==> config.mk <==
export PLATFORM = ihp-sg13g2
export DESIGN_NAME = sorted_ram_loader
export DESIGN_NICKNAME = d
export VERILOG_FILES = /design/src/rtl/sorted_ram_loader.sv
export SDC_FILE = /design/constraint.sdc
export NUM_CORES = 1
export LEC_CHECK = 0
export BUFFER_PORTS_ARGS = -buffer_cell sg13g2_buf_2
export CAP_MARGIN = 20
export CORE_ASPECT_RATIO = 0.5
export CORE_MARGIN = 30
export CORE_UTILIZATION = 40
export CTS_CLUSTER_DIAMETER = 120
export CTS_CLUSTER_SIZE = 6
export DETAILED_ROUTE_END_ITERATION = 6
export GPL_TIMING_DRIVEN = 0
export MAX_ROUTING_LAYER = Metal4
export PLACE_DENSITY = 0.66
export SLEW_MARGIN = 20
export SYNTH_ARGS = -nofsm -noshare
export SYNTH_HDL_FRONTEND = slang
export SYNTH_SLANG_ARGS = --single-unit
==> constraint.sdc <==
create_clock -name clk -period 1.55 [get_ports clk]
set_input_delay 0.155 -clock clk [delete_from_list [all_inputs] [get_ports clk]]
set_output_delay 0.155 -clock clk [all_outputs]
set_load 0.1 [all_outputs]
==> src/rtl/sorted_ram_loader.sv <==
// Insertion-sort fill stage: writes an accepted value into the external RAM so that it stays ascending.
// Optional macro SORTED_LOADER_DROP_EN: accept and discard values while full instead of backpressuring.
module sorted_ram_loader #(
  parameter int ADDR_WIDTH = 5,
  parameter int DATA_WIDTH = 8
) (
  input  logic                  clk,
  input  logic                  reset,
  input  logic                  clear,
  input  logic                  in_valid,
  input  logic [DATA_WIDTH-1:0] in_data,
  output logic                  in_ready,
  output logic [ADDR_WIDTH-1:0] ram_addr,
  output logic [DATA_WIDTH-1:0] ram_wdata,
  output logic                  ram_wren,
  input  logic [DATA_WIDTH-1:0] ram_q,
  output logic [ADDR_WIDTH:0]   count,
  output logic                  full,
  output logic                  done,
  output logic                  dropped
);

  typedef enum logic [1:0] {
    S_IDLE,
    S_ISSUE,
    S_COMPARE,
    S_INSERT
  } state_e;

  localparam logic [ADDR_WIDTH:0] ONE = {{ADDR_WIDTH{1'b0}}, 1'b1};

  state_e                state_q, state_d;
  logic [DATA_WIDTH-1:0] v_q, v_d;
  logic [ADDR_WIDTH:0]   i_q, i_d;
  logic [ADDR_WIDTH:0]   count_q, count_d;
  logic [ADDR_WIDTH:0]   i_plus1;
  logic                  transfer;

  assign i_plus1  = i_q + ONE;
  assign transfer = in_valid & in_ready;
  assign count    = count_q;
  // count never exceeds 2^ADDR_WIDTH, so its top bit alone means full.
  assign full     = count_q[ADDR_WIDTH];
  assign done     = (state_q == S_IDLE);

  // NOTE: state registers use non-blocking assignments so every flop samples pre-edge values.
  always_ff @(posedge clk or posedge reset) begin
    if (reset) begin
      state_q <= S_IDLE;
      v_q     <= '0;
      i_q     <= '0;
      count_q <= '0;
    end else begin
      state_q <= state_d;
      v_q     <= v_d;
      i_q     <= i_d;
      count_q <= count_d;
    end
  end

  // NOTE: every output of this block is given a default first so no path infers a latch.
  always_comb begin
    state_d   = state_q;
    v_d       = v_q;
    i_d       = i_q;
    count_d   = count_q;
    ram_addr  = '0;
    ram_wdata = '0;
    ram_wren  = 1'b0;
    if (clear) begin
      state_d = S_IDLE;
      count_d = '0;
    end else begin
      case (state_q)
        S_IDLE: begin
          if (transfer && !full) begin
            v_d = in_data;
            if (count_q == '0) begin
              state_d = S_INSERT;
            end else begin
              i_d     = count_q - ONE;
              state_d = S_ISSUE;
            end
          end
        end
        S_ISSUE: begin
          ram_addr = i_q[ADDR_WIDTH-1:0];
          state_d  = S_COMPARE;
        end
        S_COMPARE: begin
          ram_wren = 1'b1;
          ram_addr = i_plus1[ADDR_WIDTH-1:0];
          // Strict compare keeps equal values in arrival order.
          if (ram_q > v_q) begin
            ram_wdata = ram_q;
            if (i_q == '0) begin
              state_d = S_INSERT;
            end else begin
              i_d     = i_q - ONE;
              state_d = S_ISSUE;
            end
          end else begin
            ram_wdata = v_q;
            count_d   = count_q + ONE;
            state_d   = S_IDLE;
          end
        end
        S_INSERT: begin
          ram_wren  = 1'b1;
          ram_wdata = v_q;
          count_d   = count_q + ONE;
          state_d   = S_IDLE;
        end
        default: state_d = S_IDLE;
      endcase
    end
  end

`ifdef SORTED_LOADER_DROP_EN
  logic dropped_q, dropped_d;

  assign in_ready  = (state_q == S_IDLE) & ~clear & ~reset;
  assign dropped_d = transfer & full;
  assign dropped   = dropped_q;

  always_ff @(posedge clk or posedge reset) begin
    if (reset) dropped_q <= 1'b0;
    else       dropped_q <= dropped_d;
  end
`else
  assign in_ready = (state_q == S_IDLE) & ~full & ~clear & ~reset;
  assign dropped  = 1'b0;
`endif

endmodule
## Word level (Yosys, flattened, before mapping)

Index checks and enable logic that the tools add are counted.

- Logic and storage cells: 57
- Output and inout port bits: 24
- Flip-flop bits (word level): 22
- Input bits: 20

- Add/subtract/negate cells: 4
- $lt $le $gt $ge: 1
- Bitwise operators: 7
- Reductions and logical operators: 11
- Equality and inequality tests: 9
- Mux-type cells: 21

Operators by type and width:

| operator | number |
|---|---|
| two-way mux 6 bit | 6 |
| one-hot mux 6 bit (2 select lines) | 2 |
| two-way mux 8 bit | 2 |
| one-hot mux 8 bit (2 select lines) | 1 |
| zero test 6 bit | 2 |
| subtractor 6 x 1 -> 6 bit, second input constant | 2 |
| two-way mux 2 bit | 5 |
| one-hot mux 5 bit (2 select lines) | 1 |
| greater-than comparator 8 bit | 1 |
| one-hot mux 2 bit (4 select lines) | 1 |
| adder 6 x 1 -> 6 bit, second input constant | 1 |
| != test 2 bit, second input constant | 3 |
| AND reduction 6 bit | 1 |
| adder 5 x 1 -> 5 bit, second input constant | 1 |
| two-way mux 5 bit | 1 |
| bitwise AND 1 bit | 4 |
| == test 2 bit, second input constant | 2 |
| != test 3 x 2 -> 1 bit, second input constant | 1 |
| != test 3 bit, second input constant | 1 |
| NOT 1 bit | 3 |
| AND reduction 3 bit | 1 |
| nonzero test 3 bit | 1 |
| == test 2 x 1 -> 1 bit, second input constant | 1 |
| zero test 2 bit | 1 |
| other kinds (7) | 8 |

## Longest topological paths before layout

Gate-level depths: netlist of the first run.

- Depth after elaboration: 9
- Depth in mapped cells: 7
- Mapped depth without buffers: 6

## Worst setup path after synthesis of the first run

No wires, ideal clock.

- Kind: register to register
- Start point: register count_q[5] (netlist: count[5])
- End point: register v_q[5]
- Data required time: 1.432 ns
- Clock period less this slack: 2.495 ns
- Slack: -0.945 ns
- Library setup time: 0.118 ns
- Cell stages (with the launch flop): 5
- Buffers on the path: 1
- Arrival: 2.376 ns
- Path through: dfrbpq_1 > nor4_1 > nand2_1 > buf_1 > mux2_1

- Word-level cells in the longest chain between the ends: 7
- Elaborated cells between the ends (all ways): 8
- Classes of those cells: bitwise: 5; reduce/logical: 3

RTL lines:

| item | RTL line | RTL |
|---|---|---|
| start: declaration | 35 | `logic [ADDR_WIDTH:0] count_q, count_d;` |
| start signal: assignment | 57 | `count_q <= count_d;` |
| NOT 1 bit | 131 | `assign in_ready = (state_q == S_IDLE) & ~full & ~clear & ~reset;` |
| bitwise AND 1 bit (3 in series) | 131 |  |
| named net in_ready | 12 | `output logic in_ready,` |
| bitwise AND 1 bit | 40 | `assign transfer = in_valid & in_ready;` |
| logical AND 1 bit | 76 | `if (transfer && !full) begin` |
| AND reduction 3 bit (no line) | -- |  |
| end signal: assignment | 55 | `v_q <= v_d;` |
| end: declaration | 33 | `logic [DATA_WIDTH-1:0] v_q, v_d;` |

The timed path passes the listed nets, and every way through them passes these cells.
A chain may end at the register's enable or synchronous reset.

## Worst setup path in the final report of the first run

- Start point: register state_q[0]
- End point: output ram_addr[3]

- Word-level cells in the longest chain between the ends: 3
- Elaborated cells between the ends (all ways): 4
- Classes of those cells: eq/ne: 2; mux: 2

RTL lines:

| item | RTL line | RTL |
|---|---|---|
| start: declaration | 32 | `state_e state_q, state_d;` |
| start signal: assignment | 54 | `state_q <= state_d;` |
| == test 2 bit or == test 2 x 1 -> 1 bit (tied branches) | 74 | `case (state_q)` |
| one-hot mux 5 bit (2 select lines) * | 74 |  |
| two-way mux 5 bit * | 70 | `if (clear) begin` |
| end: declaration | 13 | `output logic [ADDR_WIDTH-1:0] ram_addr,` |

Mark *: on every way between the ends. The rest lies on a longest branch, timed or not.

==> metrics.csv, run 1 <==
stage;metric;value;unit
run_status;status;finished clean;
global_routing;vias in the first global route;1749;
die;Initial Util;41.9;%
logic_synthesis;synthesis-stage register bit count;22;
logic_synthesis;distinct cell type count after synthesis;29;
global_routing;largest net degree at the start of global routing;9;
placement;PortBufs;41;
sta;final setup margin;77.7;ps
cts;Clock Path Buffers;2;
logic_synthesis;post-synth top area cell;dfrbpq_1;
sta;max-fanout violation count;0;
setup_path;Reg2Reg Setup Slack;90;ps
logic_synthesis;XOR/XNOR Fraction of Synth Area;2.74;%
logic_synthesis;Main synth FF type;dfrbpq_1;
logic_synthesis;Synth top cells by count;dfrbpq_1 (22), mux2_1 (21), nor2_1 (19), and2_1 (16), nor2b_1 (16);
logic_synthesis;synth top area cells;dfrbpq_1 (34%), mux2_1 (12%), and2_1 (4.6%);
layout;area of the multi-input gates;1890;µm²
sta;Worst Tran Pin Value;254;ps
setup_path;most used cell, CP;buf_2;
cts;Max H-tree Level;2;
sta;f_max;679;MHz
layout;Layout area overhead;28.9;%
layout;Util after Layout;54.0;%
setup_path;Top delay family on crit path;buffers and inverters;
power;Max IR drop VDD;18.1;mV
setup_path;Cell Chain, Critical Path;buf_8, buf_1, nor2b_2, buf_2, buf_4, a22oi_1, nor2_1, buf_2;
die;Core Area;7580;µm²
detailed_routing;Routed wire per std cell;26.2;µm
layout;FF+latch area;1090;µm²
die;die area;22900;µm²
die;die outline height;123;µm
global_routing;initial antenna violation count;0;
logic_synthesis;Compound-Gate Fraction of Synth Area;11.8;%
logic_synthesis;most numerous cell in the Yosys netlist;dfrbpq_1;
logic_synthesis;Synth Net Count;237;
hold_path;worst min-delay path class;input pin to flop;
setup_path;Crit path buffers/inverters;5;
logic_synthesis;Yosys warning total;1;
placement;Place WS;-96.7;ps
layout;share of cells above drive strength 1;25.3;%
die;Die W;186;µm
sta;RSZ-0062 raised after global routing;no;
logic_synthesis;Mapped Area;3170;µm²
detailed_routing;TritonRoute pass-1 iters;4;
detailed_routing;Routed Wire Length;7790;µm
power;Pwr Density;724;nW/µm²
die;io pins;44;
logic_synthesis;Synth top area share;34.0;%
detailed_routing;via count;1740;
layout;nets;316;
setup_path;CP max stage delay;230;ps
sta;Final Hold Viols;0;
logic_synthesis;Simple-Gate Fraction of Synth Area;31.3;%
sta;count of final setup violators;0;
detailed_routing;length of routed Metal3 wiring;3280;µm
cts;CTS clk-pin slew, worst paths;50;ps
setup_path;critical path class;flop to output pin;
layout;Ant. Diodes;0;
logic_synthesis;syn avg cell area;14.6;µm²
sta;Slew HR;89.9;%
logic_synthesis;Post-Synthesis Cells;217;
cts;root buffer cell;buf_4;
setup_path;Worst EP required;1390;ps
placement;gpl congestion;0.664;
sta;skew final;6.37;ps
detailed_routing;vias per cell;5.86;
global_routing;GRT Residual Overflow;0;
setup_path;Crit-path slowest cell;buf_2;
global_routing;first-pass GRT wire length;11700;µm
cts;worst skew pair latency;200;ps
logic_synthesis;sequential share of the synthesized area;34.0;%
flow_run;# Max-Cap Violations;0;
logic_synthesis;mux share of post-synthesis cell area;12.0;%
power;Tot Pwr;2.96;mW
layout;# fillers;442;
sta;min cycle time layout;1470;ps
setup_path;Crit Path Max Fanout;8;
cts;Clock Sinks;22;
placement;Final HPWL DP;6120;µm
cts;Hold Buf Count CTS;0;
power;Pleak;244;nW
detailed_routing;DRT Metal2 WL;4450;µm
setup_path;startpoint types;flop;
global_routing;All-Layer GR Usage;5.98;%
setup_path;CP arrival;1320;ps
die;row cnt;16;
die;n_taps;0;
detailed_routing;routed wl Metal4;59;µm
cts;Num CTS Buffers;5;
detailed_routing;Post-DRT Antenna Nets;0;
sta;final period utilization;95.0;%
detailed_routing;1st-iter DRT viols;98;
detailed_routing;DRC viols;0;
sta;max-slew violation count;0;
setup_path;Critical Path End Type;output pin;
logic_synthesis;largest family of logic cells by synthesized area;simple AND/OR/NAND/NOR gates;
cts;CTS tree;built;
## where the power goes
part,total (mW),internal [mW],switching (mW)
sequential,1.15,1.03,0.119
combinational,1.54,0.661,0.880
clock,0.267,0.130,0.137
total,2.96,1.82,1.14
## metrics by stage
stage	instance area (µm²)	TNS (ps)	hold slack [ps]	cells
6_report	4090	0	146	297
5_1_grt	4090	0	139	297
4_1_cts	3910	0	141	292
3_5_place_dp	3730	-267	317	280
3_3_place_gp	3570	0	293	258
2_1_floorplan	3200	-454	276	217
## state kept, by name, summed over array words and instances, names as in the netlist
register and flops:
v_q 8, count 6, i_q 6, state_q 2
## layout by cell type (no fill, tap or decap), types with 8 or more instances in the layout
master / n
buf_2: 38
a221oi_1: 9
nand3_1: 10
inv_1: 10
o21ai_1: 9
dfrbpq_1: 18
a21oi_1: 8
and2_1: 16
buf_8: 13
buf_1: 36
nand2b_1: 9
buf_4: 10
nor2b_1: 14
mux2_1: 21
nor2_1: 18
nand2_1: 11
## logic make-up (layout without fill, tap and decap cells)
| logic type | Yosys count | after routing |
|---|---|---|
| multiplexers | 21 | 21 |
| flip-flops | 22 | 22 |
| AND/OR/NAND/NOR | 106 | 106 |
| other | 1 | 1 |
| XOR/XNOR | 6 | 6 |
| buffers and inverters | 27 | 107 |
| AO/OA/AOI/OAI | 34 | 34 |
## path summary, 6_finish.rpt
path	from	end	cells after the start
worst min-delay path	in_data[3]	v_q[3]	2
min in group asynchronous	reset	i_q[3]	3
worst max register to register	state_q[0]	i_q[5]	10
worst min register to register	i_q[5]	i_q[5]	2
worst max-delay path	state_q[0]	ram_addr[3]	8
max in group asynchronous	reset	i_q[2]	4
## cell type report
cell class / instances / share of cell area [%]
clock buffers: 6 / 1.95
multi-input cells: 167 / 46.1
plain buffers: 19 / 5.72
tie cells: 1 / 0.177
inverters: 8 / 1.06
clock inverters: 2 / 0.266
flip-flops and latches: 22 / 26.5
repair buffers: 72 / 18.2
## metal layers
layer | part of all wire (%) | up-vias | track usage (%)
Metal2 | 57 | 789 | 11.0
Metal1 | - | 931 | -
Metal5 | 0 | - | -
Metal4 | 0.76 | 0 | 0.0188
Metal3 | 42 | 20 | 6.73
## worst register-to-register path, stage by stage, from the launching register on
cell      delay (ps)
dfrbpq_1         190
buf_8             70
buf_1            160
nor2b_2           80
and3_1           110
nor4_2           160
buf_4            160
buf_8             80
buf_2            120
a21oi_1           90
a221oi_1          90
## repair_timing
| item | in CTS | in global routing |
|---|---|---|
| setup endpoints to repair | 16 | 15 |
| setup buffers | 4 | 5 |
| gates resized for setup | 15 | 22 |
| cloned | 0 | 0 |
| pin swaps | 2 | 2 |
Power figures use the tool's default switching activity.
==> run 2: changes to the inputs <==
==> constraint.sdc (replaced) <==
create_clock -name clk -period 1.55 [get_ports clk]
set_input_delay 0 -clock clk [delete_from_list [all_inputs] [get_ports clk]]
set_output_delay 0 -clock clk [all_outputs]
set_load 0.1 [all_outputs]
==> metrics.csv, run 2 (same netlist as run 1, synthesis figures left out) <==
stage;metric;value;unit
run_status;status;finished clean;
global_routing;first-pass GRT wire length;12100;µm
detailed_routing;TritonRoute pass-1 iters;4;
cts;CTS clk-pin slew, worst paths;50;ps
sta;count of final setup violators;0;
detailed_routing;vias per cell;5.99;
power;Pleak;243;nW
setup_path;startpoint types;flop;
sta;final period utilization;93.8;%
detailed_routing;length of routed Metal3 wiring;3370;µm
detailed_routing;Routed wire per std cell;26.1;µm
detailed_routing;1st-iter DRT viols;116;
sta;Final Hold Viols;0;
global_routing;vias in the first global route;1844;
sta;final setup TNS;0;ps
cts;worst skew pair latency;200;ps
sta;RSZ-0062 raised after global routing;no;
global_routing;Metal3 Track Usage GR;7.05;%
setup_path;critical path class;flop to flop;
power;Logic pwr share;50.8;%
cts;Clock Sinks;22;
global_routing;Top Usage Layer GRT;Metal2;
detailed_routing;routed wl Metal4;174;µm
layout;# fillers;446;
die;row cnt;16;
sta;min cycle time layout;1450;ps
die;die area;22900;µm²
global_routing;GR Layer Usage Metal4;0;%
global_routing;Metal2 Resource Use GR;11.4;%
detailed_routing;DRC viols;0;
placement;Final HPWL DP;6190;µm
global_routing;All-Layer GR Usage;6.22;%
power;Switching Power;1.13;mW
power;Sw Share;39.0;%
setup_path;Critical Path End Type;flop;
cts;Num CTS Buffers;5;
power;sequential group share of total power;39.9;%
layout;largest register by flop count;v_q;
cts;Max H-tree Level;2;
detailed_routing;DRT Metal2 WL;4280;µm
layout;Layout area overhead;27.8;%
cts;CTS tree;built;
layout;Ant. Diodes;0;
placement;PortBufs;41;
layout;most frequent cells in the layout;buf_2 (41), buf_1 (31), mux2_1 (21), dfrbpq_1 (21), nor2_1 (19);
die;Die W;186;µm
setup_path;Crit Path Max Fanout;8;
layout;share of cells above drive strength 1;22.7;%
placement;gpl congestion;0.648;
sta;Slew HR;89.2;%
sta;max-fanout violation count;0;
power;Max IR drop VDD;10.6;mV
die;n_taps;0;
sta;Worst Tran Pin Value;270;ps
flow_run;# Max-Cap Violations;0;
sta;skew final;4.72;ps
power;Tot Pwr;2.89;mW
global_routing;largest net degree at the start of global routing;9;
power;P_int;1.76;mW
setup_path;CP arrival;1520;ps
cts;Clock Path Buffers;2;
sta;max-slew violation count;0;
global_routing;GRT Residual Overflow;0;
detailed_routing;Routed Wire Length;7830;µm
die;Initial Util;41.9;%
global_routing;initial antenna violation count;0;
layout;Largest register FFs;8;
power;Pwr Density;712;nW/µm²
die;die outline height;123;µm
detailed_routing;via count;1797;
setup_path;Worst EP required;1620;ps
detailed_routing;Post-DRT Antenna Nets;0;
hold_path;worst min-delay path class;input pin to flop;
layout;nets;319;
die;io pins;44;
die;Core Area;7580;µm²
power;clock power share;9.3;%
sta;f_max;688;MHz
cts;root buffer cell;buf_4;
layout;commonest non-fill, non-tap cell in the layout;buf_2;
[run 2: cell types whose count changed in the layout (fill, tap and decap cells not counted), sizes merged]
cell	before	now
buf	97	92
dlygate4sd3	0	8
[run 2: routing by layer]
metal,share of wire [%],vias to the layer above
Metal5,0,-
Metal4,2.2,0
Metal3,43,36
Metal2,55,825
Metal1,-,936
[run 2: what timing repair did]
item | in CTS | in global routing
pin swaps | 0 | 2
setup endpoints to repair | 7 | 14
hold endpoints to repair | 8 | 0
resized for setup | 7 | 12
setup buffers | 0 | 4
hold buffers | 8 | 0
[run 2: worst max-delay path, cell delays in order, from the launching register on]
cell      delay [ps]
dfrbpq_1         190
buf_8             70
buf_2            110
nor2b_2          100
and3_1           120
nor4_2           180
buf_4            150
buf_1            140
nand3_1          150
o21ai_1           70
a221oi_1          50
[run 2: worst paths after layout]
path                            cells past startpoint  slack, ps  startpoint          to
worst min-delay path                                3         80    in_valid  state_q[1]
max in group asynchronous                           4       1040       reset      i_q[2]
worst min register to register                      2        320      i_q[5]      i_q[5]
worst max register to register                     10        100  state_q[0]      i_q[3]
worst max-delay path                               10        100  state_q[0]      i_q[3]
min in group asynchronous                           3        190       reset      i_q[3]
[run 2: metrics by stage]
stage	utilization, %	instance area (µm²)	setup slack, ps	std cells	hold WS [ps]
final	53.5	4060	96.4	300	84.2
after global routing	53.5	4060	6.73	300	80.2
after CTS	52.4	3970	14.2	296	71.3
after detailed placement	49.2	3720	-132	280	194
after global placement	47.1	3570	238	258	193
after floorplan	-	3190	-57.0	217	131
[run 2: final cells by class]
class	count	area, µm²	share of cell area [%]
repair buffers	75	758	18.7
plain buffers	19	216	5.32
multi-input cells	167	1860	45.9
clock buffers	6	79.8	1.97
clock inverters	2	10.9	0.268
inverters	8	43.5	1.07
flip-flops and latches	22	1080	26.6
tie cells	1	7.26	0.179
[run 2: power groups by stage]
| stage | combinational [mW] | clock, mW | sequential (mW) |
|---|---|---|---|
| 3_5_place_dp | 1.40 | 0 | 1.16 |
| 5_1_grt | 1.57 | 0.297 | 1.17 |
| 4_1_cts | 1.43 | 0.277 | 1.15 |
| 3_3_place_gp | 1.30 | 0 | 1.16 |
| 2_1_floorplan | 1.03 | 0 | 1.17 |
| 6_report | 1.47 | 0.269 | 1.15 |
==> run 3: changes to the inputs <==
- PLACE_DENSITY: 0.66 -> not set
- PLACE_DENSITY_LB_ADDON: not set -> 0.3
==> metrics.csv, run 3 (same netlist as run 1, synthesis figures left out) <==
stage;metric;value;unit
global_routing;largest net degree at the start of global routing;9;
setup_path;startpoint types;flop;
layout;share of cells above drive strength 1;22.1;%
detailed_routing;DRC viols;0;
cts;Num CTS Buffers;5;
layout;most frequent cells in the layout;buf_2 (39), buf_1 (32), mux2_1 (21), dfrbpq_1 (21), nor2_1 (19);
placement;DP Cell Count;280;
setup_path;Crit Path Max Fanout;8;
detailed_routing;via count;1780;
global_routing;initial antenna violation count;0;
layout;# fillers;449;
sta;Final Hold Viols;0;
setup_path;CP max stage delay;210;ps
power;Pwr Density;713;nW/µm²
detailed_routing;1st-iter DRT viols;106;
setup_path;critical path class;flop to flop;
detailed_routing;Post-DRT Antenna Nets;0;
flow_run;# Max-Cap Violations;0;
die;die area;22900;µm²
global_routing;first-pass GRT wire length;12200;µm
sta;skew final;5.79;ps
global_routing;vias in the first global route;1855;
layout;Non-Filler Instances;298;
cts;Clock Sinks;22;
cts;Clock Path Buffers;2;
die;Initial Util;41.9;%
layout;Layout area overhead;27.3;%
layout;commonest non-fill, non-tap cell in the layout;buf_2;
placement;Final HPWL DP;6180;µm
layout;Final Cell Area;4040;µm²
layout;nets;317;
die;io pins;44;
cts;CTS tree;built;
setup_path;Reg2Reg Depth;10;
sta;Slew HR;88.6;%
detailed_routing;Routed Wire Length;7770;µm
hold_path;worst min-delay path class;input pin to flop;
sta;Worst Tran Pin Value;287;ps
layout;largest register by flop count;v_q;
sta;RSZ-0062 raised after global routing;no;
run_status;status;finished clean;
setup_path;CP arrival;1510;ps
placement;gpl congestion;0.647;
sta;max-slew violation count;0;
detailed_routing;Routed wire per std cell;26.1;µm
setup_path;Critical Path End Type;flop;
cts;root buffer cell;buf_4;
sta;f_max;681;MHz
sta;min cycle time layout;1470;ps
placement;placed cell areas;3720;µm²
die;n_taps;0;
detailed_routing;vias per cell;5.97;
global_routing;All-Layer GR Usage;6.24;%
detailed_routing;TritonRoute pass-1 iters;4;
die;Die W;186;µm
die;die outline height;123;µm
layout;Ant. Diodes;0;
setup_path;Crit-path slowest cell;dfrbpq_1;
sta;max-fanout violation count;0;
die;row cnt;16;
cts;Max H-tree Level;2;
die;Core Area;7580;µm²
setup_path;Worst EP required;1590;ps
power;Pleak;244;nW
placement;PortBufs;41;
hold_path;Hold Crit Depth;2;
cts;CTS clk-pin slew, worst paths;50;ps
power;Max IR drop VDD;20.7;mV
layout;Util after Layout;53.3;%
sta;count of final setup violators;0;
sta;final period utilization;94.7;%
setup_path;Cell Chain, Critical Path;buf_8, buf_2, nor4_1, a21o_1, nor4_2, buf_4, buf_8, buf_2, a21oi_1, a221oi_1;
cts;worst skew pair latency;190;ps
layout;Largest register FFs;8;
global_routing;GRT Residual Overflow;0;
run 3: final cells by class:
cell class              instances  area (µm²)  share of cell area [%]
plain buffers                  19         221                    5.48
clock buffers                   6        79.8                    1.98
repair buffers                 73         735                    18.2
clock inverters                 2        10.9                   0.270
multi-input cells             167        1860                    46.1
inverters                       8        43.5                    1.08
tie cells                       1        7.26                   0.180
flip-flops and latches         22        1080                    26.7
run 3: routing by layer:
| metal | wire [µm] | global-route usage [%] |
|---|---|---|
| Metal2 | 4250 | 11.5 |
| Metal3 | 3260 | 6.94 |
| Metal4 | 254 | 0.151 |
| Metal5 | 0 | - |
run 3: report_power, final:
group          switching [mW]  internal (mW)
combinational           0.866          0.605
sequential              0.119           1.03
clock                   0.135          0.130
run 3: final timing paths:
kind	from	to	slack, ps
worst max-delay path	state_q[1]	i_q[5]	80
worst min-delay path	in_data[2]	v_q[2]	8
worst max register to register	state_q[1]	i_q[5]	80
worst min register to register	v_q[7]	v_q[7]	340
max in group asynchronous	reset	count[0]	1030
min in group asynchronous	reset	i_q[3]	210
run 3: worst max-delay path: cells and delay by family, from the launching register on:
| kind | cells | cell delay [ps] |
|---|---|---|
| AO/OA/AOI/OAI | 3 | 350 |
| buffers and inverters | 5 | 570 |
| flip-flops | 1 | 210 |
| AND/OR/NAND/NOR | 2 | 200 |
run 3: metrics by stage:
step,total power [mW],hold slack (ps),TNS (ps),setup WS [ps]
6_report,2.88,7.80,0,81.5
5_1_grt,3.04,0.619,0,3.87
4_1_cts,2.85,6.17,0,21.1
3_5_place_dp,2.56,194,-398,-162
3_3_place_gp,2.45,193,0,234
2_1_floorplan,2.21,131,-454,-57.0
run 3: what timing repair did:
item,4_1_cts,5_1_grt
endpoints found under the hold margin,7,0
cloned,0,0
endpoints found under the setup margin,13,15
hold buffers,7,0
resized for setup,4,14
pin swaps,0,2
setup buffers,3,0
